This design was run with modified .lib files in place of the original ASAP7 PDK's. Gate delays, capacitances and power were changed (see the excerpt below), so these are not the results of the original ASAP7. The PDK's .lef, .gds and wire RC files are unchanged.

## config.mk

```make
export PLATFORM = asap7
export DESIGN_NAME = position_overlay_flat
export DESIGN_NICKNAME = d
export VERILOG_FILES = /design/src/rtl/position_overlay_if.sv /design/src/rtl/position_overlay.sv /design/src/flat_wrapper.sv
export SDC_FILE = /design/constraint.sdc
export NUM_CORES = 1
export LEC_CHECK = 0
export BC_NLDM_LIB_FILES = /design/modified/asap7sc7p5t_AO_RVT_FF_nldm_211120.lib /design/modified/asap7sc7p5t_INVBUF_RVT_FF_nldm_220122.lib /design/modified/asap7sc7p5t_OA_RVT_FF_nldm_211120.lib /design/modified/asap7sc7p5t_SIMPLE_RVT_FF_nldm_211120.lib /design/modified/asap7sc7p5t_SEQ_RVT_FF_nldm_220123.lib
export BUFFER_PORTS_ARGS = -buffer_cell BUFx4_ASAP7_75t_R
export CAP_MARGIN = 20
export CELL_PAD_IN_SITES_DETAIL_PLACEMENT = 0
export CELL_PAD_IN_SITES_GLOBAL_PLACEMENT = 2
export CORE_MARGIN = 0.75
export CORE_UTILIZATION = 40
export CORNER = BC
export CTS_BUF_LIST = BUFx8_ASAP7_75t_R
export CTS_CLUSTER_SIZE = 8
export DETAILED_ROUTE_END_ITERATION = 16
export PLACE_DENSITY = 0.95
export SYNTH_ARGS = -nofsm -noshare
export SYNTH_HDL_FRONTEND = slang
export SYNTH_SLANG_ARGS = --single-unit
```

## constraint.sdc

```tcl
# times in ps, capacitances in fF
create_clock -name clock -period 800 [get_ports clock]
set_input_delay 40 -clock clock [delete_from_list [all_inputs] [get_ports clock]]
set_output_delay 40 -clock clock [all_outputs]
set_load 5 [all_outputs]
```

## src/rtl/position_overlay_if.sv

```systemverilog
// Coordinate load bus from the tracking/filtering pipeline into the overlay.
// The producer drives per-channel x/y/z with a load strobe, plus the marker shape.
interface position_overlay_if #(
    parameter int NUM_CH  = 2,
    parameter int COORD_W = 16
);
    logic [NUM_CH*COORD_W-1:0] x_in;
    logic [NUM_CH*COORD_W-1:0] y_in;
    logic [NUM_CH*COORD_W-1:0] z_in;
    logic [NUM_CH-1:0]         coord_valid;
    logic [1:0]                mode;

    modport master (output x_in, y_in, z_in, coord_valid, mode);
    modport slave  (input  x_in, y_in, z_in, coord_valid, mode);
endinterface

```

## src/rtl/position_overlay.sv

```systemverilog
// VGA timing generator with one depth-scaled marker per tracked point.
// Pipeline: stage 0 counters -> stage 1 hit test -> stage 2 colour/output regs.
// Coordinates are double-buffered and swapped at the start of vertical blanking.
module position_overlay #(
    parameter int NUM_CH    = 2,
    parameter int COORD_W   = 16,
    parameter int H_ACTIVE  = 640,
    parameter int H_FP      = 16,
    parameter int H_SYNC    = 96,
    parameter int H_BP      = 48,
    parameter int V_ACTIVE  = 480,
    parameter int V_FP      = 10,
    parameter int V_SYNC    = 2,
    parameter int V_BP      = 33,
    parameter int BASE_HALF = 4,
    parameter int Z_SHIFT   = 6,
    parameter int MAX_HALF  = 31,
    // channel 0 (red) occupies the least-significant 24 bits
    parameter logic [NUM_CH*24-1:0] COLORS = {24'h00FF00, 24'hFF0000}
) (
    input  logic              clock,
    input  logic              reset,
    position_overlay_if.slave coord_bus,
    output logic [10:0]       hcount,
    output logic [9:0]        vcount,
    output logic              hsync,
    output logic              vsync,
    output logic              blank,
    output logic [23:0]       rgb
);
    localparam int H_TOTAL = H_ACTIVE + H_FP + H_SYNC + H_BP;
    localparam int V_TOTAL = V_ACTIVE + V_FP + V_SYNC + V_BP;
    localparam logic [10:0] H_LAST = 11'(H_TOTAL - 1);
    localparam logic [10:0] H_ACT  = 11'(H_ACTIVE);
    localparam logic [10:0] HS_BEG = 11'(H_ACTIVE + H_FP);
    localparam logic [10:0] HS_END = 11'(H_ACTIVE + H_FP + H_SYNC);
    localparam logic [9:0]  V_LAST = 10'(V_TOTAL - 1);
    localparam logic [9:0]  V_ACT  = 10'(V_ACTIVE);
    localparam logic [9:0]  VS_BEG = 10'(V_ACTIVE + V_FP);
    localparam logic [9:0]  VS_END = 10'(V_ACTIVE + V_FP + V_SYNC);
    // two spare bits: one for sign of dx/dy, one so BASE_HALF + z>>Z_SHIFT cannot overflow
    localparam int DW = COORD_W + 2;
    localparam logic [DW-1:0] BASE_D = DW'(BASE_HALF);
    localparam logic [DW-1:0] MAX_D  = DW'(MAX_HALF);

    // ---------------- stage 0: raster counters ----------------
    logic [10:0] hc_reg;
    logic [9:0]  vc_reg;
    logic        hsync_s0, vsync_s0, blank_s0, xfer;

    // Free-running pixel/line counters; line advances when the pixel counter wraps.
    always_ff @(posedge clock) begin
        if (reset) begin
            hc_reg <= '0;
            vc_reg <= '0;
        end else if (hc_reg == H_LAST) begin
            hc_reg <= '0;
            vc_reg <= (vc_reg == V_LAST) ? 10'd0 : vc_reg + 10'd1;
        end else begin
            hc_reg <= hc_reg + 11'd1;
        end
    end

    assign hsync_s0 = !((hc_reg >= HS_BEG) && (hc_reg < HS_END));
    assign vsync_s0 = !((vc_reg >= VS_BEG) && (vc_reg < VS_END));
    assign blank_s0 = (hc_reg >= H_ACT) || (vc_reg >= V_ACT);
    // first pixel of the first blanked line: swap shadow into active
    assign xfer     = (hc_reg == 11'd0) && (vc_reg == V_ACT);

    // ---------------- stage 1: timing delay + hit test ----------------
    logic [10:0] hc_s1_reg;
    logic [9:0]  vc_s1_reg;
    logic        hsync_s1_reg, vsync_s1_reg, blank_s1_reg;
    logic [NUM_CH-1:0] hit;

    // Carry the stage-0 raster position and syncs into the hit-test stage.
    always_ff @(posedge clock) begin
        if (reset) begin
            hc_s1_reg    <= '0;
            vc_s1_reg    <= '0;
            hsync_s1_reg <= 1'b1;
            vsync_s1_reg <= 1'b1;
            blank_s1_reg <= 1'b1;
        end else begin
            hc_s1_reg    <= hc_reg;
            vc_s1_reg    <= vc_reg;
            hsync_s1_reg <= hsync_s0;
            vsync_s1_reg <= vsync_s0;
            blank_s1_reg <= blank_s0;
        end
    end

    genvar gi;
    generate
        for (gi = 0; gi < NUM_CH; gi++) begin : g_ch
            logic [COORD_W-1:0] shadow_x_reg, shadow_y_reg, shadow_z_reg;
            logic [COORD_W-1:0] active_x_reg, active_y_reg, active_z_reg;
            logic               shadow_ok_reg, active_ok_reg;
            logic [DW-1:0]      half_sum, half, dx, dy, adx, ady;
            logic               in_box, ch_hit;

            // Shadow capture on load strobe; active copy updated only at the frame swap,
            // so a load on the swap cycle lands one frame later.
            always_ff @(posedge clock) begin
                if (reset) begin
                    shadow_x_reg  <= '0;
                    shadow_y_reg  <= '0;
                    shadow_z_reg  <= '0;
                    shadow_ok_reg <= 1'b0;
                    active_x_reg  <= '0;
                    active_y_reg  <= '0;
                    active_z_reg  <= '0;
                    active_ok_reg <= 1'b0;
                end else begin
                    if (coord_bus.coord_valid[gi]) begin
                        shadow_x_reg  <= coord_bus.x_in[gi*COORD_W +: COORD_W];
                        shadow_y_reg  <= coord_bus.y_in[gi*COORD_W +: COORD_W];
                        shadow_z_reg  <= coord_bus.z_in[gi*COORD_W +: COORD_W];
                        shadow_ok_reg <= 1'b1;
                    end
                    if (xfer) begin
                        active_x_reg  <= shadow_x_reg;
                        active_y_reg  <= shadow_y_reg;
                        active_z_reg  <= shadow_z_reg;
                        active_ok_reg <= shadow_ok_reg;
                    end
                end
            end

            assign half_sum = BASE_D + DW'(active_z_reg >> Z_SHIFT);
            assign half     = (half_sum > MAX_D) ? MAX_D : half_sum;
            assign dx       = DW'(hc_s1_reg) - DW'(active_x_reg);
            assign dy       = DW'(vc_s1_reg) - DW'(active_y_reg);
            assign adx      = dx[DW-1] ? -dx : dx;
            assign ady      = dy[DW-1] ? -dy : dy;
            assign in_box   = (adx <= half) && (ady <= half);

            // Shape decode for this channel, gated by having valid coordinates.
            always_comb begin
                ch_hit = 1'b0;
                case (coord_bus.mode)
                    2'd1:    ch_hit = in_box;
                    2'd2:    ch_hit = in_box && ((adx == half) || (ady == half));
                    2'd3:    ch_hit = ((dx == '0) && (ady <= half)) ||
                                      ((dy == '0) && (adx <= half));
                    default: ch_hit = 1'b0;
                endcase
                ch_hit = ch_hit && active_ok_reg;
            end

            assign hit[gi] = ch_hit;
        end
    endgenerate

    // ---------------- stage 2: colour select + outputs ----------------
    logic [23:0] rgb_next;

    // Lowest-index hitting channel wins; nothing is drawn inside blanking.
    always_comb begin
        rgb_next = 24'h0;
        for (int i = NUM_CH - 1; i >= 0; i--) begin
            if (hit[i]) rgb_next = COLORS[i*24 +: 24];
        end
        if (blank_s1_reg) rgb_next = 24'h0;
    end

    logic [10:0] hcount_reg;
    logic [9:0]  vcount_reg;
    logic        hsync_reg, vsync_reg, blank_reg;
    logic [23:0] rgb_reg;

    // Output register: all six outputs share the same two-cycle delay.
    always_ff @(posedge clock) begin
        if (reset) begin
            hcount_reg <= '0;
            vcount_reg <= '0;
            hsync_reg  <= 1'b1;
            vsync_reg  <= 1'b1;
            blank_reg  <= 1'b1;
            rgb_reg    <= '0;
        end else begin
            hcount_reg <= hc_s1_reg;
            vcount_reg <= vc_s1_reg;
            hsync_reg  <= hsync_s1_reg;
            vsync_reg  <= vsync_s1_reg;
            blank_reg  <= blank_s1_reg;
            rgb_reg    <= rgb_next;
        end
    end

    assign hcount = hcount_reg;
    assign vcount = vcount_reg;
    assign hsync  = hsync_reg;
    assign vsync  = vsync_reg;
    assign blank  = blank_reg;
    assign rgb    = rgb_reg;
endmodule
```

## src/flat_wrapper.sv

```systemverilog
// flat-port wrapper written by rule: the top's interface ports become plain ports
module position_overlay_flat 
#(
    parameter int NUM_CH    = 2,
    parameter int COORD_W   = 16,
    parameter int H_ACTIVE  = 640,
    parameter int H_FP      = 16,
    parameter int H_SYNC    = 96,
    parameter int H_BP      = 48,
    parameter int V_ACTIVE  = 480,
    parameter int V_FP      = 10,
    parameter int V_SYNC    = 2,
    parameter int V_BP      = 33,
    parameter int BASE_HALF = 4,
    parameter int Z_SHIFT   = 6,
    parameter int MAX_HALF  = 31,
                                                             
    parameter logic [NUM_CH*24-1:0] COLORS = {24'h00FF00, 24'hFF0000}
)
  (clock, reset, hcount, vcount, hsync, vsync, blank, rgb, coord_bus_x_in, coord_bus_y_in, coord_bus_z_in, coord_bus_coord_valid, coord_bus_mode);
  position_overlay_if #(.NUM_CH(NUM_CH), .COORD_W(COORD_W)) coord_bus_i ();
  input  logic clock;
  input  logic reset;
  output logic [10:0] hcount;
  output logic [9:0] vcount;
  output logic hsync;
  output logic vsync;
  output logic blank;
  output logic [23:0] rgb;
  input wire logic [$bits(coord_bus_i.x_in)-1:0] coord_bus_x_in;
  input wire logic [$bits(coord_bus_i.y_in)-1:0] coord_bus_y_in;
  input wire logic [$bits(coord_bus_i.z_in)-1:0] coord_bus_z_in;
  input wire logic [$bits(coord_bus_i.coord_valid)-1:0] coord_bus_coord_valid;
  input wire logic [$bits(coord_bus_i.mode)-1:0] coord_bus_mode;
  assign coord_bus_i.x_in = coord_bus_x_in;
  assign coord_bus_i.y_in = coord_bus_y_in;
  assign coord_bus_i.z_in = coord_bus_z_in;
  assign coord_bus_i.coord_valid = coord_bus_coord_valid;
  assign coord_bus_i.mode = coord_bus_mode;
  position_overlay #(.NUM_CH(NUM_CH), .COORD_W(COORD_W), .H_ACTIVE(H_ACTIVE), .H_FP(H_FP), .H_SYNC(H_SYNC), .H_BP(H_BP), .V_ACTIVE(V_ACTIVE), .V_FP(V_FP), .V_SYNC(V_SYNC), .V_BP(V_BP), .BASE_HALF(BASE_HALF), .Z_SHIFT(Z_SHIFT), .MAX_HALF(MAX_HALF), .COLORS(COLORS)) u_core (.clock(clock), .reset(reset), .coord_bus(coord_bus_i), .hcount(hcount), .vcount(vcount), .hsync(hsync), .vsync(vsync), .blank(blank), .rgb(rgb));
endmodule
```

## asap7_excerpts/config.mk

```make
# Some lines of asap7/config.mk
# A value set with ?= is a default, which the design's own settings replace.
export DONT_USE_CELLS          = *x1p*_ASAP7* *xp*_ASAP7*
export DONT_USE_CELLS          += SDF* ICG*
export IO_PLACER_H             ?= M4
export IO_PLACER_V             ?= M5
export PLACE_DENSITY ?= 0.60
export MIN_ROUTING_LAYER       ?= M2
export MIN_CLK_ROUTING_LAYER   ?= M4
export MAX_ROUTING_LAYER       ?= M7
```

## asap7_excerpts/tech.lef

```lef
# Some lines of asap7/lef/asap7_tech_1x_201209.lef
LAYER M2
  TYPE ROUTING ;
  DIRECTION HORIZONTAL ;
  WIDTH 0.018 ;
  PITCH 0.045 0.036 ;
END M2
LAYER M3
  TYPE ROUTING ;
  DIRECTION VERTICAL ;
  PITCH 0.036 ;
  WIDTH 0.018 ;
END M3
LAYER M4
  TYPE ROUTING ;
  DIRECTION HORIZONTAL ;
  PITCH 0.048 ;
  WIDTH 0.024 ;
END M4
LAYER M5
  TYPE ROUTING ;
  DIRECTION VERTICAL ;
  PITCH 0.048 ;
  WIDTH 0.024 ;
END M5
LAYER M6
  TYPE ROUTING ;
  DIRECTION HORIZONTAL ;
  PITCH 0.064 ;
  WIDTH 0.032 ;
END M6
LAYER M7
  TYPE ROUTING ;
  DIRECTION VERTICAL ;
  PITCH 0.064 ;
  WIDTH 0.032 ;
  TYPE ROUTING ;
  DIRECTION VERTICAL ;
END M7
# Some lines of asap7/lef/asap7sc7p5t_28_R_1x_220121a.lef
SITE asap7sc7p5t
  CLASS CORE ;
  SIZE 0.054 BY 0.270 ;
END asap7sc7p5t
```

## asap7_excerpts/setRC.tcl

```tcl
# Some lines of asap7/setRC.tcl
# kohm/um and fF/um, for estimates until the routed wires are extracted.
set_layer_rc -layer M2 -resistance 4.62311E-02 -capacitance 1.84542E-01
set_layer_rc -layer M3 -resistance 3.63251E-02 -capacitance 1.53955E-01
set_layer_rc -layer M4 -resistance 2.03083E-02 -capacitance 1.89434E-01
set_layer_rc -layer M5 -resistance 1.93005E-02 -capacitance 1.71593E-01
set_layer_rc -layer M6 -resistance 1.18619E-02 -capacitance 1.76146E-01
set_layer_rc -layer M7 -resistance 1.25311E-02 -capacitance 1.47030E-01
set_wire_rc -signal -resistance 3.23151E-02 -capacitance 1.73323E-01
set_wire_rc -clock -resistance 5.13971E-02 -capacitance 1.44549E-01
```

## asap7_excerpts/modified/cells.lib

```liberty
/* modified .lib (not the original values) */
/* An excerpt, not the whole library; the values are the modified ones that the flow read. It holds,
   for a selection of cell families, the type with the most instances after synthesis of the first
   run. Some cells of the worst setup path after synthesis of the first run are included. Some of
   that path's arcs have their delay table, with only the index points near the path's slews and
   loads. Where several tables fit an arc's edges, the slowest sets its delay; tables that set no
   delay on this path are left out. Further tables are examples, with their first few index points
   only. Units and nominal conditions, the same in each file, are given once. Everything else is
   left out. */
/* /design/modified/asap7sc7p5t_AO_RVT_FF_nldm_211120.lib (modified) */
library (asap7sc7p5t_AO_RVT_FF_nldm_211120) {
  delay_model : table_lookup;
  capacitive_load_unit (1,ff);
  leakage_power_unit : "1pW";
  time_unit : "1ps";
  voltage_unit : "1V";
  nom_voltage : 0.77;
  lu_table_template (delay_template_7x7_x1) {
    variable_1 : input_net_transition;
    variable_2 : total_output_net_capacitance;
  }
  cell (AO21x1_ASAP7_75t_R) {
    area : 0.08748;
    leakage_power () {
      value : 31.1657;
    }
    pin (Y) {
      direction : output;
      function : "(A1 * A2) + (B)";
      timing () {
        related_pin : "A2";
        timing_sense : positive_unate;
        timing_type : combinational;
        cell_rise (delay_template_7x7_x1) {
          index_1 ("5, 10, 20, 40");
          index_2 ("0.72, 1.44");
          values ( \
            "13.3817, 15.8338", \
            "14.8748, 17.3235", \
            "17.2188, 19.7274", \
            "20.1341, 22.6284" \
          );
        }
      }
    }
    pin (A1) {
      direction : input;
      capacitance : 0.874211;
    }
    pin (A2) {
      direction : input;
      capacitance : 0.894184;
    }
    pin (B) {
      direction : input;
      capacitance : 0.894593;
    }
  }
}
/* /design/modified/asap7sc7p5t_INVBUF_RVT_FF_nldm_220122.lib (modified) */
library (asap7sc7p5t_INVBUF_RVT_FF_nldm_211120) {
  lu_table_template (delay_template_7x7_x1) {
    variable_1 : input_net_transition;
    variable_2 : total_output_net_capacitance;
  }
  cell (BUFx2_ASAP7_75t_R) {
    area : 0.0729;
    leakage_power () {
      value : 47.8382;
    }
    pin (Y) {
      direction : output;
      function : "A";
      timing () {
        related_pin : "A";
        timing_sense : positive_unate;
        timing_type : combinational;
        cell_rise (delay_template_7x7_x1) {
          index_1 ("5, 10");
          index_2 ("1.44, 2.88");
          values ( \
            "15.0146, 17.7206", \
            "16.8187, 19.5178" \
          );
        }
      }
    }
    pin (A) {
      direction : input;
      capacitance : 0.784777;
    }
  }
  cell (INVx1_ASAP7_75t_R) {
    area : 0.04374;
    leakage_power () {
      value : 21.8529;
    }
    pin (Y) {
      direction : output;
      function : "!A";
      timing () {
        related_pin : "A";
        timing_sense : negative_unate;
        timing_type : combinational;
        cell_rise (delay_template_7x7_x1) {
          index_1 ("80, 160, 320");
          index_2 ("1.44, 2.88, 5.76");
          values ( \
            "21.8297, 30.3041, 43.2635", \
            "29.7206, 41.0116, 58.6946", \
            "41.2057, 56.3834, 79.7202" \
          );
        }
      }
    }
    pin (A) {
      direction : input;
      capacitance : 0.813622;
    }
  }
}
/* /design/modified/asap7sc7p5t_OA_RVT_FF_nldm_211120.lib (modified) */
library (asap7sc7p5t_OA_RVT_FF_nldm_211120) {
  lu_table_template (delay_template_7x7_x1) {
    variable_1 : input_net_transition;
    variable_2 : total_output_net_capacitance;
  }
  power_lut_template (power_template_7x7_x1) {
    variable_1 : input_transition_time;
    variable_2 : total_output_net_capacitance;
  }
  cell (OA211x2_ASAP7_75t_R) {
    area : 0.11664;
    leakage_power () {
      value : 50.5402;
    }
    pin (Y) {
      direction : output;
      function : "(A1 * B * C) + (A2 * B * C)";
      internal_power () {
        related_pin : "C";
        when : "(!A1 * A2 * B)";
        rise_power (power_template_7x7_x1) {
          index_1 ("5, 10");
          index_2 ("1.44, 2.88");
          values ( \
            "0.16931, 0.173736", \
            "0.16774, 0.172016" \
          );
        }
      }
    }
    pin (A1) {
      direction : input;
      capacitance : 0.768456;
    }
    pin (A2) {
      direction : input;
      capacitance : 0.809995;
    }
    pin (B) {
      direction : input;
      capacitance : 0.620564;
    }
    pin (C) {
      direction : input;
      capacitance : 0.635111;
    }
  }
  cell (OA22x2_ASAP7_75t_R) {
    area : 0.1458;
    pin (Y) {
      direction : output;
      function : "(A1 * B1) + (A1 * B2) + (A2 * B1) + (A2 * B2)";
      timing () {
        related_pin : "A2";
        timing_sense : positive_unate;
        timing_type : combinational;
        when : "(!A1 * B1 * !B2)";
        cell_rise (delay_template_7x7_x1) {
          index_1 ("10, 20");
          index_2 ("1.44, 2.88, 5.76");
          values ( \
            "32.2384, 36.8223, 44.8376", \
            "37.2879, 41.9326, 49.8547" \
          );
        }
      }
    }
    pin (A1) {
      direction : input;
      capacitance : 0.867356;
    }
    pin (A2) {
      direction : input;
      capacitance : 0.922419;
    }
    pin (B1) {
      direction : input;
      capacitance : 0.799748;
    }
    pin (B2) {
      direction : input;
      capacitance : 0.877853;
    }
  }
}
/* /design/modified/asap7sc7p5t_SIMPLE_RVT_FF_nldm_211120.lib (modified) */
library (asap7sc7p5t_SIMPLE_RVT_FF_nldm_250407) {
  lu_table_template (delay_template_7x7) {
    variable_1 : input_net_transition;
    variable_2 : total_output_net_capacitance;
  }
  power_lut_template (power_template_7x7) {
    variable_1 : input_transition_time;
    variable_2 : total_output_net_capacitance;
  }
  cell (AND2x2_ASAP7_75t_R) {
    area : 0.08748;
    cell_leakage_power : 33.8141;
    leakage_power () {
      value : 33.8141;
    }
    pin (Y) {
      direction : output;
      function : "(A * B)";
    }
    pin (A) {
      direction : input;
      capacitance : 0.797393;
    }
    pin (B) {
      direction : input;
      capacitance : 0.813586;
    }
  }
  cell (AND3x1_ASAP7_75t_R) {
    area : 0.08748;
    pin (Y) {
      direction : output;
      function : "(A * B * C)";
      timing () {
        related_pin : "B";
        timing_sense : positive_unate;
        timing_type : combinational;
        cell_rise (delay_template_7x7) {
          index_1 ("10, 20, 40, 80");
          index_2 ("2.88, 5.76");
          values ( \
            "24.7689, 32.771", \
            "26.653, 34.652", \
            "29.5257, 37.6974", \
            "33.5729, 41.7565" \
          );
        }
      }
    }
    pin (A) {
      direction : input;
      capacitance : 0.921184;
    }
    pin (B) {
      direction : input;
      capacitance : 0.86355;
    }
    pin (C) {
      direction : input;
      capacitance : 0.910038;
    }
  }
  cell (FAx1_ASAP7_75t_R) {
    area : 0.20412;
    pin (CON) {
      direction : output;
      function : "(!A * !B) + (!A * !CI) + (!B * !CI)";
      timing () {
        related_pin : "CI";
        timing_sense : negative_unate;
        timing_type : combinational;
        when : "(!A * B)";
        cell_rise (delay_template_7x7) {
          index_1 ("20, 40, 80");
          index_2 ("2.88, 5.76");
          values ( \
            "43.0776, 65.0323", \
            "52.3484, 74.3134", \
            "67.9188, 93.1338" \
          );
        }
      }
    }
    pin (SN) {
      direction : output;
      function : "(A * B * !CI) + (A * !B * CI) + (!A * B * CI) + (!A * !B * !CI)";
    }
    pin (A) {
      direction : input;
      capacitance : 2.24761;
    }
    pin (B) {
      direction : input;
      capacitance : 2.46618;
    }
    pin (CI) {
      direction : input;
      capacitance : 1.81642;
    }
  }
  cell (MAJx2_ASAP7_75t_R) {
    area : 0.13122;
    cell_leakage_power : 88.6966;
    leakage_power () {
      value : 88.6966;
    }
    pin (Y) {
      direction : output;
      function : "(A * B) + (A * C) + (B * C)";
    }
    pin (A) {
      direction : input;
      capacitance : 0.726098;
    }
    pin (B) {
      direction : input;
      capacitance : 1.37577;
    }
    pin (C) {
      direction : input;
      capacitance : 1.18477;
    }
  }
  cell (NAND2x1_ASAP7_75t_R) {
    area : 0.08748;
    cell_leakage_power : 56.9578;
    leakage_power () {
      value : 56.9578;
    }
    pin (Y) {
      direction : output;
      function : "(!A) + (!B)";
      timing () {
        related_pin : "A";
        timing_sense : negative_unate;
        timing_type : combinational;
        cell_rise (delay_template_7x7) {
          index_1 ("5, 10");
          index_2 ("0.72, 1.44, 2.88");
          values ( \
            "12.9507, 16.2945, 22.7943", \
            "15.6879, 19.0517, 25.5958" \
          );
        }
      }
      internal_power () {
        related_pin : "B";
        rise_power (power_template_7x7) {
          index_1 ("5, 10, 20");
          index_2 ("0.72, 1.44, 2.88");
          values ( \
            "0.303021, 0.3313, 0.357174", \
            "0.276373, 0.300908, 0.329445", \
            "0.266952, 0.28163, 0.301321" \
          );
        }
      }
    }
    pin (A) {
      direction : input;
      capacitance : 1.57531;
    }
    pin (B) {
      direction : input;
      capacitance : 1.5776;
    }
  }
  cell (NOR2x1_ASAP7_75t_R) {
    area : 0.08748;
    cell_leakage_power : 18.3492;
    leakage_power () {
      value : 18.3492;
    }
    pin (Y) {
      direction : output;
      function : "(!A * !B)";
      timing () {
        related_pin : "A";
        timing_sense : negative_unate;
        timing_type : combinational;
        cell_rise (delay_template_7x7) {
          index_1 ("5, 10, 20");
          index_2 ("0.72, 1.44");
          values ( \
            "8.51189, 10.8817", \
            "10.0408, 12.4863", \
            "12.0106, 14.9263" \
          );
        }
      }
    }
    pin (A) {
      direction : input;
      capacitance : 1.08944;
    }
    pin (B) {
      direction : input;
      capacitance : 1.10419;
    }
  }
  cell (OR2x2_ASAP7_75t_R) {
    area : 0.08748;
    cell_leakage_power : 72.6233;
    leakage_power () {
      value : 72.6233;
    }
    pin (Y) {
      direction : output;
      function : "(A) + (B)";
      timing () {
        related_pin : "A";
        timing_sense : positive_unate;
        timing_type : combinational;
        cell_rise (delay_template_7x7) {
          index_1 ("5, 10, 20");
          index_2 ("1.44, 2.88, 5.76");
          values ( \
            "19.7115, 22.9618, 28.6917", \
            "21.8653, 25.1072, 30.8477", \
            "25.9245, 29.1663, 34.8916" \
          );
        }
      }
    }
    pin (A) {
      direction : input;
      capacitance : 0.838214;
    }
    pin (B) {
      direction : input;
      capacitance : 0.835181;
    }
  }
  cell (TIELOx1_ASAP7_75t_R) {
    area : 0.04374;
    cell_leakage_power : 0.595898;
    leakage_power () {
      value : 0.595898;
    }
    pin (L) {
      direction : output;
      function : "0";
    }
  }
  cell (XNOR2x2_ASAP7_75t_R) {
    area : 0.16038;
    cell_leakage_power : 125.036;
    leakage_power () {
      value : 125.036;
    }
    pin (Y) {
      direction : output;
      function : "(A * B) + (!A * !B)";
      timing () {
        related_pin : "A";
        timing_sense : non_unate;
        timing_type : combinational;
        cell_rise (delay_template_7x7) {
          index_1 ("5, 10, 20");
          index_2 ("1.44, 2.88");
          values ( \
            "24.8824, 27.6032", \
            "26.2688, 28.9962", \
            "28.6955, 31.4194" \
          );
        }
      }
    }
    pin (A) {
      direction : input;
      capacitance : 1.19046;
    }
    pin (B) {
      direction : input;
      capacitance : 1.11577;
    }
  }
}
/* /design/modified/asap7sc7p5t_SEQ_RVT_FF_nldm_220123.lib (modified) */
library (asap7sc7p5t_SEQ_RVT_FF_nldm_220123) {
  lu_table_template (delay_template_7x7) {
    variable_1 : input_net_transition;
    variable_2 : total_output_net_capacitance;
  }
  power_lut_template (passive_power_template_7x1) {
    variable_1 : input_transition_time;
  }
  cell (DFFHQNx1_ASAP7_75t_R) {
    area : 0.2916;
    leakage_power () {
      value : 93.4328;
    }
    pin (QN) {
      direction : output;
      function : "IQN";
      timing () {
        related_pin : "CLK";
        timing_sense : non_unate;
        timing_type : rising_edge;
        cell_rise (delay_template_7x7) {
          index_1 ("5, 10");
          index_2 ("5.76, 11.52");
          values ( \
            "50.6165, 66.2556", \
            "52.1451, 67.7971" \
          );
        }
      }
    }
    pin (CLK) {
      direction : input;
      capacitance : 0.615972;
      internal_power () {
        when : "(!D * !QN)";
        fall_power (passive_power_template_7x1) {
          index_1 ("5, 10");
          values ( \
            "0.693441, 0.687844" \
          );
        }
      }
    }
    pin (D) {
      direction : input;
      capacitance : 0.733193;
    }
    ff (IQN,IQNN) {
      clocked_on : "CLK";
      next_state : "!D";
    }
  }
}
```

The following results are with the modified .lib, not the original.
-- Word-level counts from Yosys, hierarchy flattened
Cells that the tools add are included.
- output and inout port bits: 48
- logic and storage cells: 103
- register bits: 289
- bits of input ports: 102
- add/subtract/negate cells: 12
- reductions and logical operators: 28
- magnitude comparators: 12
- equal/unequal tests: 10
- muxes and demuxes: 11
- operators by type and width (kind ; count):
    two-way mux 18 bit ; 6
    equality test 18 bit ; 4
    less-or-equal comparator 18 bit ; 4
    zero test 18 bit ; 4
    negator 18 bit ; 4
    greater-than comparator 18 x 5 -> 1 bit (second input constant) ; 2
    subtractor 10 x 16 -> 17 bit ; 2
    subtractor 11 x 16 -> 17 bit ; 2
    two-way mux 24 bit ; 1
    adder 3 x 10 -> 11 bit (first input constant) ; 2
    >= comparator 11 x 10 -> 1 bit (second input constant) ; 2
    >= comparator 10 x 9 -> 1 bit (second input constant) ; 2
    two-way mux 16 bit ; 1
    logical AND 1 bit ; 13
    adder 11 x 1 -> 11 bit (second input constant) ; 1
    equality test 11 x 10 -> 1 bit (second input constant) ; 1
    zero test 11 bit ; 1
    less-than comparator 11 x 10 -> 1 bit (second input constant) ; 1
    adder 10 x 1 -> 10 bit (second input constant) ; 1
    equality test 10 bit (second input constant) ; 1
    equality test 10 x 9 -> 1 bit (second input constant) ; 1
    less-than comparator 10 x 9 -> 1 bit (second input constant) ; 1
    two-way mux 10 bit ; 1
    one-hot mux 1 bit (3 select lines) ; 2
    other kinds (6) ; 13

-- Longest topological paths before layout
Gate-level depths: netlist of the first run.
- depth in word-level cells: 10
- gate-level depth with buffers: 17
- depth with buffers taken out: 17

-- Least setup slack after synthesis of the first run
Ideal clock, no wire load.
- kind: register to register
- start point: register u_core.hc_s1_reg[1]
- end point: register u_core.rgb_reg[14], in the netlist u_core.rgb[14]
- path slack: 132.5 ps
- arrival: 653.8 ps
- library setup time: 13.7 ps
- stages on the path, launching flop included: 15
- path buffers: 0
- cell sequence: DFFHQNx1 FAx1 FAx1 FAx1 INVx1 AND3x1 AND3x1 AND3x1 OA211x2 OA22x2 OA211x2 AO33x2 AO21x1 AND4x1 OA211x2
- longest elaborated chain between the ends: 9
- ends and longest elaborated chain (element ; RTL line ; RTL):
    start, declared ; position_overlay.sv:71 ; logic [10:0] hc_s1_reg;
    start signal, assigned ; position_overlay.sv:85 ; hc_s1_reg <= hc_reg;
    subtractor 11 x 16 -> 17 bit ; position_overlay.sv:132 ; assign dx = DW'(hc_s1_reg) - DW'(active_x_reg);
    negator 18 bit ; position_overlay.sv:134 ; assign adx = dx[DW-1] ? -dx : dx;
    two-way mux 18 bit ; position_overlay.sv:134 ;
    less-or-equal comparator 18 bit or equality test 18 bit (tied branches) ; position_overlay.sv:136, position_overlay.sv:145, position_overlay.sv:143 ;
    logical AND 1 bit, or another cell as far along ; position_overlay.sv:145 ; ((dy == '0) && (adx <= half));
    logical OR 1 bit or logical AND 1 bit (tied branches) ; position_overlay.sv:144, position_overlay.sv:143 ;
    one-hot mux 1 bit (3 select lines) ; position_overlay.sv:141 ; case (coord_bus.mode)
    logical AND 1 bit ; position_overlay.sv:148 ; ch_hit = ch_hit && active_ok_reg;
    OR reduction 3 bit (no source line) or two-way mux 16 bit (tied branches) ; - ;
    end signal, assigned ; position_overlay.sv:187 ; rgb_reg <= rgb_next;
    end, declared ; position_overlay.sv:170 ; logic [23:0] rgb_reg;
Several ways; a longest one is shown, not always the timed one.
A chain may end at the register's enable or synchronous reset.

-- Worst setup path after layout of the first run
- start point: register u_core.g_ch[1].active_x_reg[0]
- end point: register u_core.rgb_reg[14], in the netlist u_core.rgb[14]
- longest elaborated chain between the ends: 9
- ends and longest elaborated chain (element ; RTL line ; RTL):
    start, declared ; position_overlay.sv:97 ; logic [COORD_W-1:0] active_x_reg, active_y_reg, active_z_reg;
    start signal, assigned ; position_overlay.sv:122 ; active_x_reg <= shadow_x_reg;
    subtractor 11 x 16 -> 17 bit (*) ; position_overlay.sv:132 ;
    negator 18 bit ; position_overlay.sv:134 ;
    two-way mux 18 bit ; position_overlay.sv:134 ;
    less-or-equal comparator 18 bit or equality test 18 bit (tied branches) ; position_overlay.sv:136, position_overlay.sv:145, position_overlay.sv:143 ;
    logical AND 1 bit, or another cell as far along ; position_overlay.sv:145 ;
    logical OR 1 bit or logical AND 1 bit (tied branches) ; position_overlay.sv:144, position_overlay.sv:143 ;
    one-hot mux 1 bit (3 select lines) (*) ; position_overlay.sv:141 ;
    logical AND 1 bit (*) ; position_overlay.sv:148 ;
    two-way mux 16 bit (*) ; position_overlay.sv:162 ; if (hit[i]) rgb_next = COLORS[i*24 +: 24];
Every way passes the cells marked *; elsewhere a longest branch is shown, timed or not.

-- Use of the excerpt's cells after synthesis of the first run
- instances and area (cell type ; count ; total area (um^2)):
    DFFHQNx1 ; 243 ; 70.859
    OA211x2 ; 200 ; 23.328
    NAND2x1 ; 199 ; 17.409
    INVx1 ; 190 ; 8.311
    BUFx2 ; 105 ; 7.654
    AO21x1 ; 89 ; 7.786
    XNOR2x2 ; 77 ; 12.349
    AND2x2 ; 71 ; 6.211
    NOR2x1 ; 67 ; 5.861
    AND3x1 ; 64 ; 5.599
    OR2x2 ; 36 ; 3.149
    MAJx2 ; 20 ; 2.624
    FAx1 ; 6 ; 1.225
    OA22x2 ; 5 ; 0.729
    TIELOx1 ; 1 ; 0.044
    other types (30) ; 308 ; 39.060
    all cells ; 1681 ; 212.197

-- Worst setup path after synthesis of the first run, arc by arc
Ideal clock, no wire load.
- kind: register to register
- launch clock arrival: 0.0 ps
- arc by arc (cell type ; timing arc ; edge in and out ; input slew (ps) ; load capacitance (fF) ; cell delay (ps) ; output arrival (ps)):
    DFFHQNx1 ; CLK -> QN ; rise -> rise ; 0.0 ; 11.36 ; 64.3 ; 64.3
    FAx1 ; B -> CON ; rise -> fall ; 71.9 ; 1.82 ; 46.7 ; 111.0
    FAx1 ; CI -> CON ; fall -> rise ; 57.6 ; 4.49 ; 72.3 ; 183.3
    FAx1 ; CI -> SN ; rise -> fall ; 106.7 ; 3.86 ; 137.6 ; 320.9
    INVx1 ; A -> Y ; fall -> rise ; 110.1 ; 2.37 ; 31.0 ; 351.9
    AND3x1 ; B -> Y ; rise -> rise ; 38.5 ; 4.63 ; 34.3 ; 386.2
    AND3x1 ; C -> Y ; rise -> rise ; 33.0 ; 1.63 ; 23.4 ; 409.5
    AND3x1 ; B -> Y ; rise -> rise ; 14.7 ; 3.06 ; 26.2 ; 435.7
    OA211x2 ; A1 -> Y ; rise -> rise ; 22.5 ; 0.92 ; 42.2 ; 477.8
    OA22x2 ; A2 -> Y ; rise -> rise ; 16.0 ; 0.62 ; 32.7 ; 510.5
    OA211x2 ; B -> Y ; rise -> rise ; 11.8 ; 2.52 ; 43.1 ; 553.6
    AO33x2 ; B1 -> Y ; rise -> rise ; 24.7 ; 0.89 ; 27.4 ; 580.9
    AO21x1 ; A2 -> Y ; rise -> rise ; 10.9 ; 0.87 ; 15.6 ; 596.5
    AND4x1 ; B -> Y ; rise -> rise ; 9.7 ; 0.76 ; 21.4 ; 617.9
    OA211x2 ; A1 -> Y ; rise -> rise ; 10.8 ; 0.73 ; 35.9 ; 653.8
- arrival: 653.8 ps
- data required time: 786.3 ps
- path slack: 132.5 ps

The following results are with the modified .lib, not the original.
==> impl_metrics.toml, run 1 <==
[critical_path]
cp_max_fo = 4
crit_required_ps = 868
crit_family = "adder cells"
criticalPathCategory = "flop to flop"
worstSetupStartpointType = "flop"
max_stage_delay_ps = 160
r2r_cells = 16
path_cells = "INVx1 > AND2x2 > FAx1 > FAx1 > FAx1 > INVx1 > AND3x1 > AND3x1 > AND3x1 > OA211x2 > OA22x2 > OA211x2 > AO33x2 > AO21x1 > AND4x1 > OA211x2"
r2r_slack_ps = 91
worst_path_max_delay_cell = "FAx1"
critPathBufInv = 2
r2r_start = "u_core.g_ch[1].active_x_reg[0]$_SDFFE_PP0P_"
worstPathArrival_ps = 777
critPathCaptureType = "flop"
timing.rr.end = "u_core.rgb[14]$_SDFF_PP0_"

[hold_path]
hold_start = "coord_bus_z_in[29]"
min_to = "u_core.g_ch[1].shadow_z_reg[13]$_SDFFE_PP0P_"
hold_path_depth = 2
hp-class = "input pin to flop"

[outcome]
status = "finished, final reports clean"

[drt]
drt_iter0_drc = 436
vias = 14800
routedWlPerCell_um = 2.23
vias_per_cell = 7.67
antenna_left = 0
routed_wirelength_mm = 4.32
drt_first_pass_iters = 4
drc_errors = 0

[logic_synthesis]
yosysMostFrequentCell = "DFFHQNx1"
yosysTopAreaCell = "DFFHQNx1"
post_synth_num_cell_types = 45
synthArstFlopShare = 0
yosys_register_bits = 243
synth_top_cells_by_count = "DFFHQNx1 (243), OA211x2 (200), NAND2x1 (199), INVx1 (190), BUFx2 (105)"
ys_warn_count = 1
syn_avg_cell_area_um2 = 0.126
synth_flop_cell = "DFFHQNx1"
netlist_area_um2 = 212
synthTopCellsByArea = "DFFHQNx1 (33%), OA211x2 (11%), NAND2x1 (8.2%)"
yosysSeqAreaShare = 0.334
synth_top_area_share = 0.334
netlist_instances = 1681

[timing]
setup_slack_ps = 90.7
period_needed_ps = 709
fmax_mhz = 1410
worst_pin_slew_ps = 236
finalSetupViolCount = 0
rsz0062_at_grt = "no"
slew_viol_final = 0
slew_headroom = 0.263
clock_skew_ps = 7.12
hold_violations = 0
fin_setup_tns_ps = 0
finalCritPeriodShare = 0.887

[die]
die-area_um2 = 602
core-area_um2 = 528
rows = 85
pin_count = 150
die_h_um = 24.5
die_w_um = 24.5
initial_core_util = 0.402

[pwr]
p_per_area_nw_per_um2 = 4230
ir_worst_vdd_mv = 1.24
p_leak_nw = 93.2

[placed_design]
place_ws_ps = 99.7
dpl_cell_area_um2 = 224
gp_congestion = 0.578
portBuffers = 129
dpl.hpwl_mm = 3.15

[clocking]
cts_root_buf = "BUFx8"
cts_sinks = 243
cts_made_buffers = 36
htreeDepth = 2
post_cts_resized = 0
cts_tree = "built"
path_clk_slew_ps = 13
postCtsSetupBuffers = 0
clk_latency_ps = 82
clockBufferDepth = 3

[global_routing]
grt_pass1_vias = 13700
grt_usage = 0.0850
overflow = 0
grt_max_degree = 82
grt_pass1_wl_mm = 6.78

[cells_and_area]
nFillCells = 2633
fin_util = 0.438
final_layout_size_suffix_gt1_frac = 0.375
stdcell_area_um2 = 231
fin_nets = 1870
antenna_cells = 0
syn_to_final_growth_pct = 8.93

[run]
cap_violations = 0
==> through the flow <==
step | instances | total power [W] | hold slack [ps]
after global routing | 1936 | 0.00100 | 0.486
after CTS | 1933 | 0.000983 | 0.191
final | 1936 | 0.000977 | 5.23
after global placement | 1891 | 0.000564 | 38.1
after floorplan | 1688 | 0.000541 | 37.2
after detailed placement | 1891 | 0.000565 | 38.4
==> logic make-up (layout without fill, tap and decap cells) <==
family,after synthesis,in the layout,synth area share
AOI/OAI and AO/OA,448,448,0.249
xor gates and xnor gates,105,105,0.0795
DFF,243,243,0.334
other,1,8,0.000206
buffers and inverters,300,378,0.0775
and+or+nand+nor,558,558,0.242
adders and majority gates,26,26,0.0181
==> how the worst max path moves through the flow <==
| stage | from | endpoint | slack [ps] | cells after the start |
|---|---|---|---|---|
| 2_1_floorplan | u_core.hc_s1_reg[1]$_SDFF_PP0_ | u_core.rgb[14]$_SDFF_PP0_ | 133 | 14 |
| 3_3_place_gp | u_core.g_ch[1].active_x_reg[0]$_SDFFE_PP0P_ | u_core.rgb[14]$_SDFF_PP0_ | 110 | 16 |
| 3_5_place_dp | u_core.g_ch[1].active_x_reg[0]$_SDFFE_PP0P_ | u_core.rgb[14]$_SDFF_PP0_ | 100 | 16 |
| 4_1_cts | u_core.g_ch[1].active_x_reg[0]$_SDFFE_PP0P_ | u_core.rgb[14]$_SDFF_PP0_ | 95 | 16 |
| 5_1_grt | u_core.g_ch[1].active_x_reg[0]$_SDFFE_PP0P_ | u_core.rgb[14]$_SDFF_PP0_ | 75 | 16 |
| 6_report | u_core.g_ch[1].active_x_reg[0]$_SDFFE_PP0P_ | u_core.rgb[14]$_SDFF_PP0_ | 91 | 16 |
==> power breakdown <==
group          leakage [nW]  switching, W  internal (W)
sequential             24.5     0.0000127      0.000447
clock                  3.21      0.000199      0.000227
combinational          65.6     0.0000497     0.0000417
==> layout make-up <==
| cell class | count | area, µm² | share of cell area |
|---|---|---|---|
| multi-input combinational | 1137 | 125 | 0.540 |
| sequential | 243 | 70.9 | 0.307 |
| timing repair buffer | 143 | 14.5 | 0.0628 |
| inverter | 193 | 8.62 | 0.0373 |
| clock buffer | 36 | 6.30 | 0.0272 |
| tap | 170 | 4.96 | 0.0214 |
| clock inverter | 6 | 0.642 | 0.00278 |
| tie | 8 | 0.350 | 0.00151 |
==> routing by layer <==
layer / wire length, µm / share of wire / track usage
M7: 0 / 0 / 0
M6: 0 / 0 / 0
M5: 142 / 0.033 / 0.0251
M4: 280 / 0.065 / 0.0167
M3: 2090 / 0.48 / 0.168
M2: 1810 / 0.42 / 0.203
==> cell usage in the layout (no fill, tap or decap), drive strengths merged, types with 26 or more instances in the layout <==
cell type  synthesis  layout
NAND2            199     199
AND2              72      72
DFFHQN           243     243
OA211            200     200
AO21              91      91
INV              193     198
XNOR2             79      79
BUF              107     179
XOR2              26      26
AND3              64      64
OR2               37      37
OR3               36      36
NOR2              67      67
==> timing repair <==
| item | in CTS | in global routing |
|---|---|---|
| hold endpoints to repair | 0 | 3 |
| setup endpoints to repair | 0 | 0 |
| hold buffers | 0 | 3 |
Power figures use the tool's default switching activity.
==> inputs of run 2 (changes only) <==
--- a/config.mk
+++ b/config.mk
@@ -5,6 +5,7 @@
 export SDC_FILE = /design/constraint.sdc
 export NUM_CORES = 1
 export LEC_CHECK = 0
+export ABC_AREA = 1
 export BC_NLDM_LIB_FILES = /design/modified/asap7sc7p5t_AO_RVT_FF_nldm_211120.lib /design/modified/asap7sc7p5t_INVBUF_RVT_FF_nldm_220122.lib /design/modified/asap7sc7p5t_OA_RVT_FF_nldm_211120.lib /design/modified/asap7sc7p5t_SIMPLE_RVT_FF_nldm_211120.lib /design/modified/asap7sc7p5t_SEQ_RVT_FF_nldm_220123.lib
 export BUFFER_PORTS_ARGS = -buffer_cell BUFx4_ASAP7_75t_R
 export CAP_MARGIN = 20
==> constraint.sdc (replaced) <==
# times in ps, capacitances in fF
create_clock -name clock -period 780 [get_ports clock]
set_input_delay 39 -clock clock [delete_from_list [all_inputs] [get_ports clock]]
set_output_delay 39 -clock clock [all_outputs]
set_load 5 [all_outputs]
The following results are with the modified .lib, not the original.
==> run 2 against run 1 <==
  * Hold slack improved by 5.8 ps
  * Critical path depth rose by 4
  * Worst setup slack improved by 69 ps
  * Global-route usage fell by 0.22 points
  * Cell count rose by 9.6%
  * Sequential power up 2%
  * First-iteration DRC count shrank 61%
  * Sequential share of layout area decreased by 0.98 points
  * Wire length decreased by 4.9%
  * Critical path type unchanged
==> impl_metrics.toml, run 2 <==
[outcome]
status = "finished, final reports clean"

[cells_and_area]
final_common_cell = "INVx1"
stdcell_area_um2 = 239
antenna_cells = 0
syn_to_final_growth_pct = 12.1
layout_common_cells = "INVx1 (282), NOR2x1 (244), DFFHQNx1 (243)"
fin_nets = 2057
final_layout_size_suffix_gt1_frac = 0.393
fin_util = 0.451

[logic_synthesis]
synthTopCellsByArea = "DFFHQNx1 (33%), OA21x2 (10%), NOR2x1 (10%)"
post_synth_num_cell_types = 38
netlist_instances = 1772
synthArstFlopShare = 0
yosys_register_bits = 243
yosysTopAreaCell = "DFFHQNx1"
ys_warn_count = 1
netlist_area_um2 = 213
synth_top_cells_by_count = "INVx1 (286), NOR2x1 (244), DFFHQNx1 (243), OA21x2 (218), AOI21x1 (158)"
yosysMostFrequentCell = "INVx1"
synth_flop_cell = "DFFHQNx1"
synth_top_area_share = 0.333
syn_avg_cell_area_um2 = 0.120
yosysSeqAreaShare = 0.333

[hold_path]
hp-class = "input pin to flop"

[placed_design]
gp_congestion = 0.545
dpl_cell_area_um2 = 226
portBuffers = 129
dpl.hpwl_mm = 3.09

[critical_path]
critPathBufInv = 3
path_cells = "FAx1 > FAx1 > FAx1 > INVx1 > AND3x1 > AND2x2 > AND3x1 > INVx1 > AOI21x1 > NOR2x1 > NOR2x1 > AND3x1 > AND2x2 > AND2x2 > NOR2x1 > AO21x1 > NOR2x1 > INVx1 > AO21x1 > AOI21x1"
critPathCaptureType = "flop"
crit_top_cell = "NOR2x1"
worstSetupStartpointType = "flop"
crit_required_ps = 849
criticalPathCategory = "flop to flop"
max_stage_delay_ps = 125
worst_path_max_delay_cell = "FAx1"
crit_family = "adder cells"
worstPathArrival_ps = 690
r2r_slack_ps = 159
cp_max_fo = 6

[timing]
finalSetupViolCount = 0
clock_skew_ps = 5.86
hold_violations = 0
slew_viol_final = 0
fmax_mhz = 1610
period_needed_ps = 621
worst_pin_slew_ps = 297
fin_setup_tns_ps = 0
fin_hold_ws_ps = 11.0
slew_headroom = 0.0719
rsz0062_at_grt = "no"
finalCritPeriodShare = 0.796

[global_routing]
grt_usage = 0.0828
grt_pass1_wl_mm = 6.60
grt_max_degree = 61
grt_pass1_vias = 13700
overflow = 0

[clocking]
clockBufferDepth = 3
post_cts_resized = 0
htreeDepth = 2
cts_root_buf = "BUFx8"
cts_tree = "built"
cts_made_buffers = 36
clk_latency_ps = 79
path_clk_slew_ps = 13
cts_sinks = 243

[die]
die_w_um = 24.6
die-area_um2 = 604
initial_core_util = 0.402
die_h_um = 24.6
rows = 85
pin_count = 150
core-area_um2 = 529

[drt]
routed_wirelength_mm = 4.11
vias_per_cell = 6.60
vias = 14000
drt_first_pass_iters = 4
routedWlPerCell_um = 1.94
drt_iter0_drc = 169
antenna_left = 0
drc_errors = 0

[pwr]
p_per_area_nw_per_um2 = 4350
p_leak_nw = 86.6
ir_worst_vdd_mv = 1.25

[run]
cap_violations = 0
## run 2: timing repair
| item | CTS | global route |
|---|---|---|
| hold buffers | 84 | 0 |
| setup buffers | 0 | 0 |
| endpoints found under the hold margin | 84 | 0 |
## run 2: worst paths after layout
kind | end | depth (start not counted) | from
setup / recovery | u_core.rgb[14]$_SDFF_PP0_ | 20 | u_core.hc_s1_reg[1]$_SDFF_PP0_
hold / removal | u_core.g_ch[1].shadow_x_reg[2]$_SDFFE_PP0P_ | 3 | coord_bus_x_in[18]
setup reg to reg | u_core.rgb[14]$_SDFF_PP0_ | 20 | u_core.hc_s1_reg[1]$_SDFF_PP0_
hold reg to reg | u_core.g_ch[1].active_z_reg[11]$_SDFFE_PP0P_ | 1 | u_core.g_ch[1].active_z_reg[11]$_SDFFE_PP0P_
## run 2: cell families (layout without fill, tap and decap cells)
group	Yosys count	after routing	synth area share
buf+inv	389	561	0.0950
compound gates	514	514	0.254
fa+ha+maj	14	14	0.0107
flops	243	243	0.333
simple gates	501	501	0.225
xor+xnor	110	110	0.0829
other cells	1	8	0.000205
## run 2: tightest hold or removal path: cells and delay by family
family / cells / cell delay [ps]
buf+inv: 2 / 33
compound gates: 1 / 30
## run 2: stage by stage
stage	setup slack [ps]	total power, W	instances
after floorplan	200	0.000582	1779
after global placement	170	0.000609	1996
after detailed placement	161	0.000609	1997
after CTS	162	0.00105	2121
after global routing	136	0.00107	2121
final	159	0.00104	2121
## run 2: layer usage
layer	global-route usage	wire length (µm)	part of all wire	vias up
M1	-	-	-	5946
M2	0.191	1750	0.43	7466
M3	0.171	2000	0.49	458
M4	0.0213	251	0.061	128
M5	0.0172	105	0.026	0
M6	0	0	0	0
M7	0	0	0	-
## run 2: where the power goes
part	switching (W)	internal (W)
sequential	0.00000968	0.000459
clock	0.000196	0.000237
combinational	0.0000707	0.0000670
## run 2: layout make-up
type | count | area (µm²)
Timing Repair Buffer | 221 | 20.5
Fill cell | 2684 | 290
Inverter | 300 | 13.4
Tie cell | 8 | 0.350
Multi-Input combinational cell | 1139 | 122
Tap cell | 170 | 4.96
Sequential cell | 243 | 70.9
Clock buffer | 37 | 6.47
Clock inverter | 3 | 0.233
==> inputs of run 3 (changes only) <==
--- a/config.mk
+++ b/config.mk
@@ -12,12 +12,12 @@
 export CELL_PAD_IN_SITES_DETAIL_PLACEMENT = 0
 export CELL_PAD_IN_SITES_GLOBAL_PLACEMENT = 2
 export CORE_MARGIN = 0.75
-export CORE_UTILIZATION = 40
+export CORE_UTILIZATION = 36
 export CORNER = BC
 export CTS_BUF_LIST = BUFx8_ASAP7_75t_R
 export CTS_CLUSTER_SIZE = 8
 export DETAILED_ROUTE_END_ITERATION = 16
-export PLACE_DENSITY = 0.95
+export PLACE_DENSITY = 0.92
 export SYNTH_ARGS = -nofsm -noshare
 export SYNTH_HDL_FRONTEND = slang
 export SYNTH_SLANG_ARGS = --single-unit
==> constraint.sdc (replaced) <==
# times in ps, capacitances in fF
create_clock -name clock -period 545 [get_ports clock]
set_input_delay 27.25 -clock clock [delete_from_list [all_inputs] [get_ports clock]]
set_output_delay 27.25 -clock clock [all_outputs]
set_load 5 [all_outputs]
The following results are with the modified .lib, not the original.
==> run 3 against run 2 <==
  * Sequential power rose by 43%
  * Wire length rose by 0.41%
  * Cell count rose by 5.4%
  * Largest power group unchanged
  * Flip-flop and latch count did not move
  * Largest cell class unchanged
  * Utilization fell by 2.6 points
  * Clock skew fell by 0.46 ps
  * Global-route usage fell by 0.70 points
  * Maximum frequency rose by 15%
  * Non-clock buffer count rose by 104
==> impl_metrics.toml, run 3 (synthesis gave the netlist of run 2 again) <==
[outcome]
status = "finished, final reports clean"

[cells_and_area]
stdcell_area_um2 = 248
final_common_cell = "INVx1"
syn_to_final_growth_pct = 16.5
final_layout_size_suffix_gt1_frac = 0.427
layout_common_cells = "INVx1 (283), NOR2x1 (242), DFFHQNx1 (241)"
final_cells = 2236
fin_nets = 2161
antenna_cells = 0

[global_routing]
grt_max_degree = 87
grt_pass1_wl_mm = 6.73
overflow = 0
grt_usage = 0.0758
grt_pass1_vias = 14300

[die]
initial_core_util = 0.365
die_h_um = 25.8
core-area_um2 = 584
pin_count = 150
die_w_um = 25.8
die-area_um2 = 667
rows = 89

[placed_design]
portBuffers = 129
dpl.hpwl_mm = 3.10
placed_cells = 2019
place_ws_ps = -2.15
dpl_cell_area_um2 = 228
gp_congestion = 0.563

[run]
cap_violations = 0

[timing]
fin_setup_tns_ps = 0
fmax_mhz = 1860
rsz0062_at_grt = "yes"
clock_skew_ps = 5.39
slew_headroom = 0.376
worst_pin_slew_ps = 200
setup_slack_ps = 7.57
finalCritPeriodShare = 0.986
hold_violations = 0
period_needed_ps = 537
slew_viol_final = 0
finalSetupViolCount = 0

[clocking]
clk_latency_ps = 78
cts_root_buf = "BUFx8"
cts_made_buffers = 36
clockBufferDepth = 3
cts_sinks = 243
cts_tree = "built"
htreeDepth = 2
path_clk_slew_ps = 14

[critical_path]
path_cells = "INVx3 > NOR2x2 > FAx1 > FAx1 > BUFx3 > FAx1 > INVx1 > AND3x1 > AND2x2 > AND3x4 > AND3x4 > NOR2x2 > AOI21x1 > NOR2x1 > AND3x1 > AND2x2 > INVx2 > NOR2x2 > NOR2x1 > AO21x1 > NOR2x1 > INVx1 > AO21x1 > AOI21x1"
max_stage_delay_ps = 69
worst_path_max_delay_cell = "FAx1"
critPathBufInv = 5
cp_max_fo = 3
worstPathArrival_ps = 612
r2r_start = "u_core.hc_s1_reg[0]$_SDFF_PP0_"
criticalPathCategory = "flop to flop"
worstSetupStartpointType = "flop"
critPathCaptureType = "flop"
crit_required_ps = 619
cp-startpoint = "u_core.hc_s1_reg[0]$_SDFF_PP0_"
crit_family = "simple AND/OR/NAND/NOR gates"

[drt]
drc_errors = 0
vias_per_cell = 6.49
antenna_left = 0
drt_iter0_drc = 266
drt_first_pass_iters = 4
vias = 14500
routed_wirelength_mm = 4.13
routedWlPerCell_um = 1.85

[pwr]
ir_worst_vdd_mv = 1.72
p_leak_nw = 91.2
p_per_area_nw_per_um2 = 6120
power.total_w = 0.00152

[hold_path]
hp-class = "input pin to flop"
hold_start = "coord_bus_mode[0]"
==> run 3: worst paths after layout <==
| kind | cells after the start | end | slack, ps |
|---|---|---|---|
| worst max-delay path | 24 | u_core.rgb[14]$_SDFF_PP0_ | 8 |
| worst min-delay path | 5 | u_core.rgb[14]$_SDFF_PP0_ | 7 |
| worst max register to register | 24 | u_core.rgb[14]$_SDFF_PP0_ | 8 |
| worst min register to register | 1 | u_core.g_ch[1].active_z_reg[7]$_SDFFE_PP0P_ | 39 |
==> run 3: final cells by class <==
class                      instances  area, µm²
sequential                       243       70.9
tie                                8      0.350
multi-input combinational       1139        122
clock inverter                     5      0.292
timing repair buffer             325       28.8
inverter                         300       13.5
tap                              178       5.19
fill                            2919        336
clock buffer                      38       6.65
==> run 3: tightest hold or removal path: cells and delay by family <==
kind | cells | cell delay (ps)
buffers and inverters | 3 | 38
AOI/OAI and AO/OA | 2 | 30
==> run 3: metal layers <==
metal	wire [µm]	share of wire	up-vias	global-route usage
M7	0	0	-	0
M6	0	0	0	0
M1	-	-	6158	-
M4	197	0.048	114	0.0169
M3	1980	0.48	385	0.153
M2	1830	0.44	7858	0.181
M5	112	0.027	0	0.0167
==> run 3: per-stage QoR <==
| step | utilization | hold WS (ps) |
|---|---|---|
| floorplan | - | 37.1 |
| global placement | 0.389 | 38.1 |
| detailed placement | 0.391 | 38.5 |
| CTS | 0.424 | 1.31 |
| global route | 0.425 | 2.87 |
| finish | 0.425 | 6.66 |
==> run 3: what timing repair did <==
| item | CTS | global route |
|---|---|---|
| setup endpoints to repair | 0 | 1 |
| hold endpoints to repair | 88 | 0 |
| resized for setup | 0 | 3 |
| hold buffers | 172 | 0 |
| setup buffers | 0 | 2 |
==> run 3: report_power, final <==
part | switching (W) | internal (W)
combinational | 0.000107 | 0.000108
clock | 0.000284 | 0.000348
sequential | 0.0000135 | 0.000656
total | 0.000405 | 0.00111
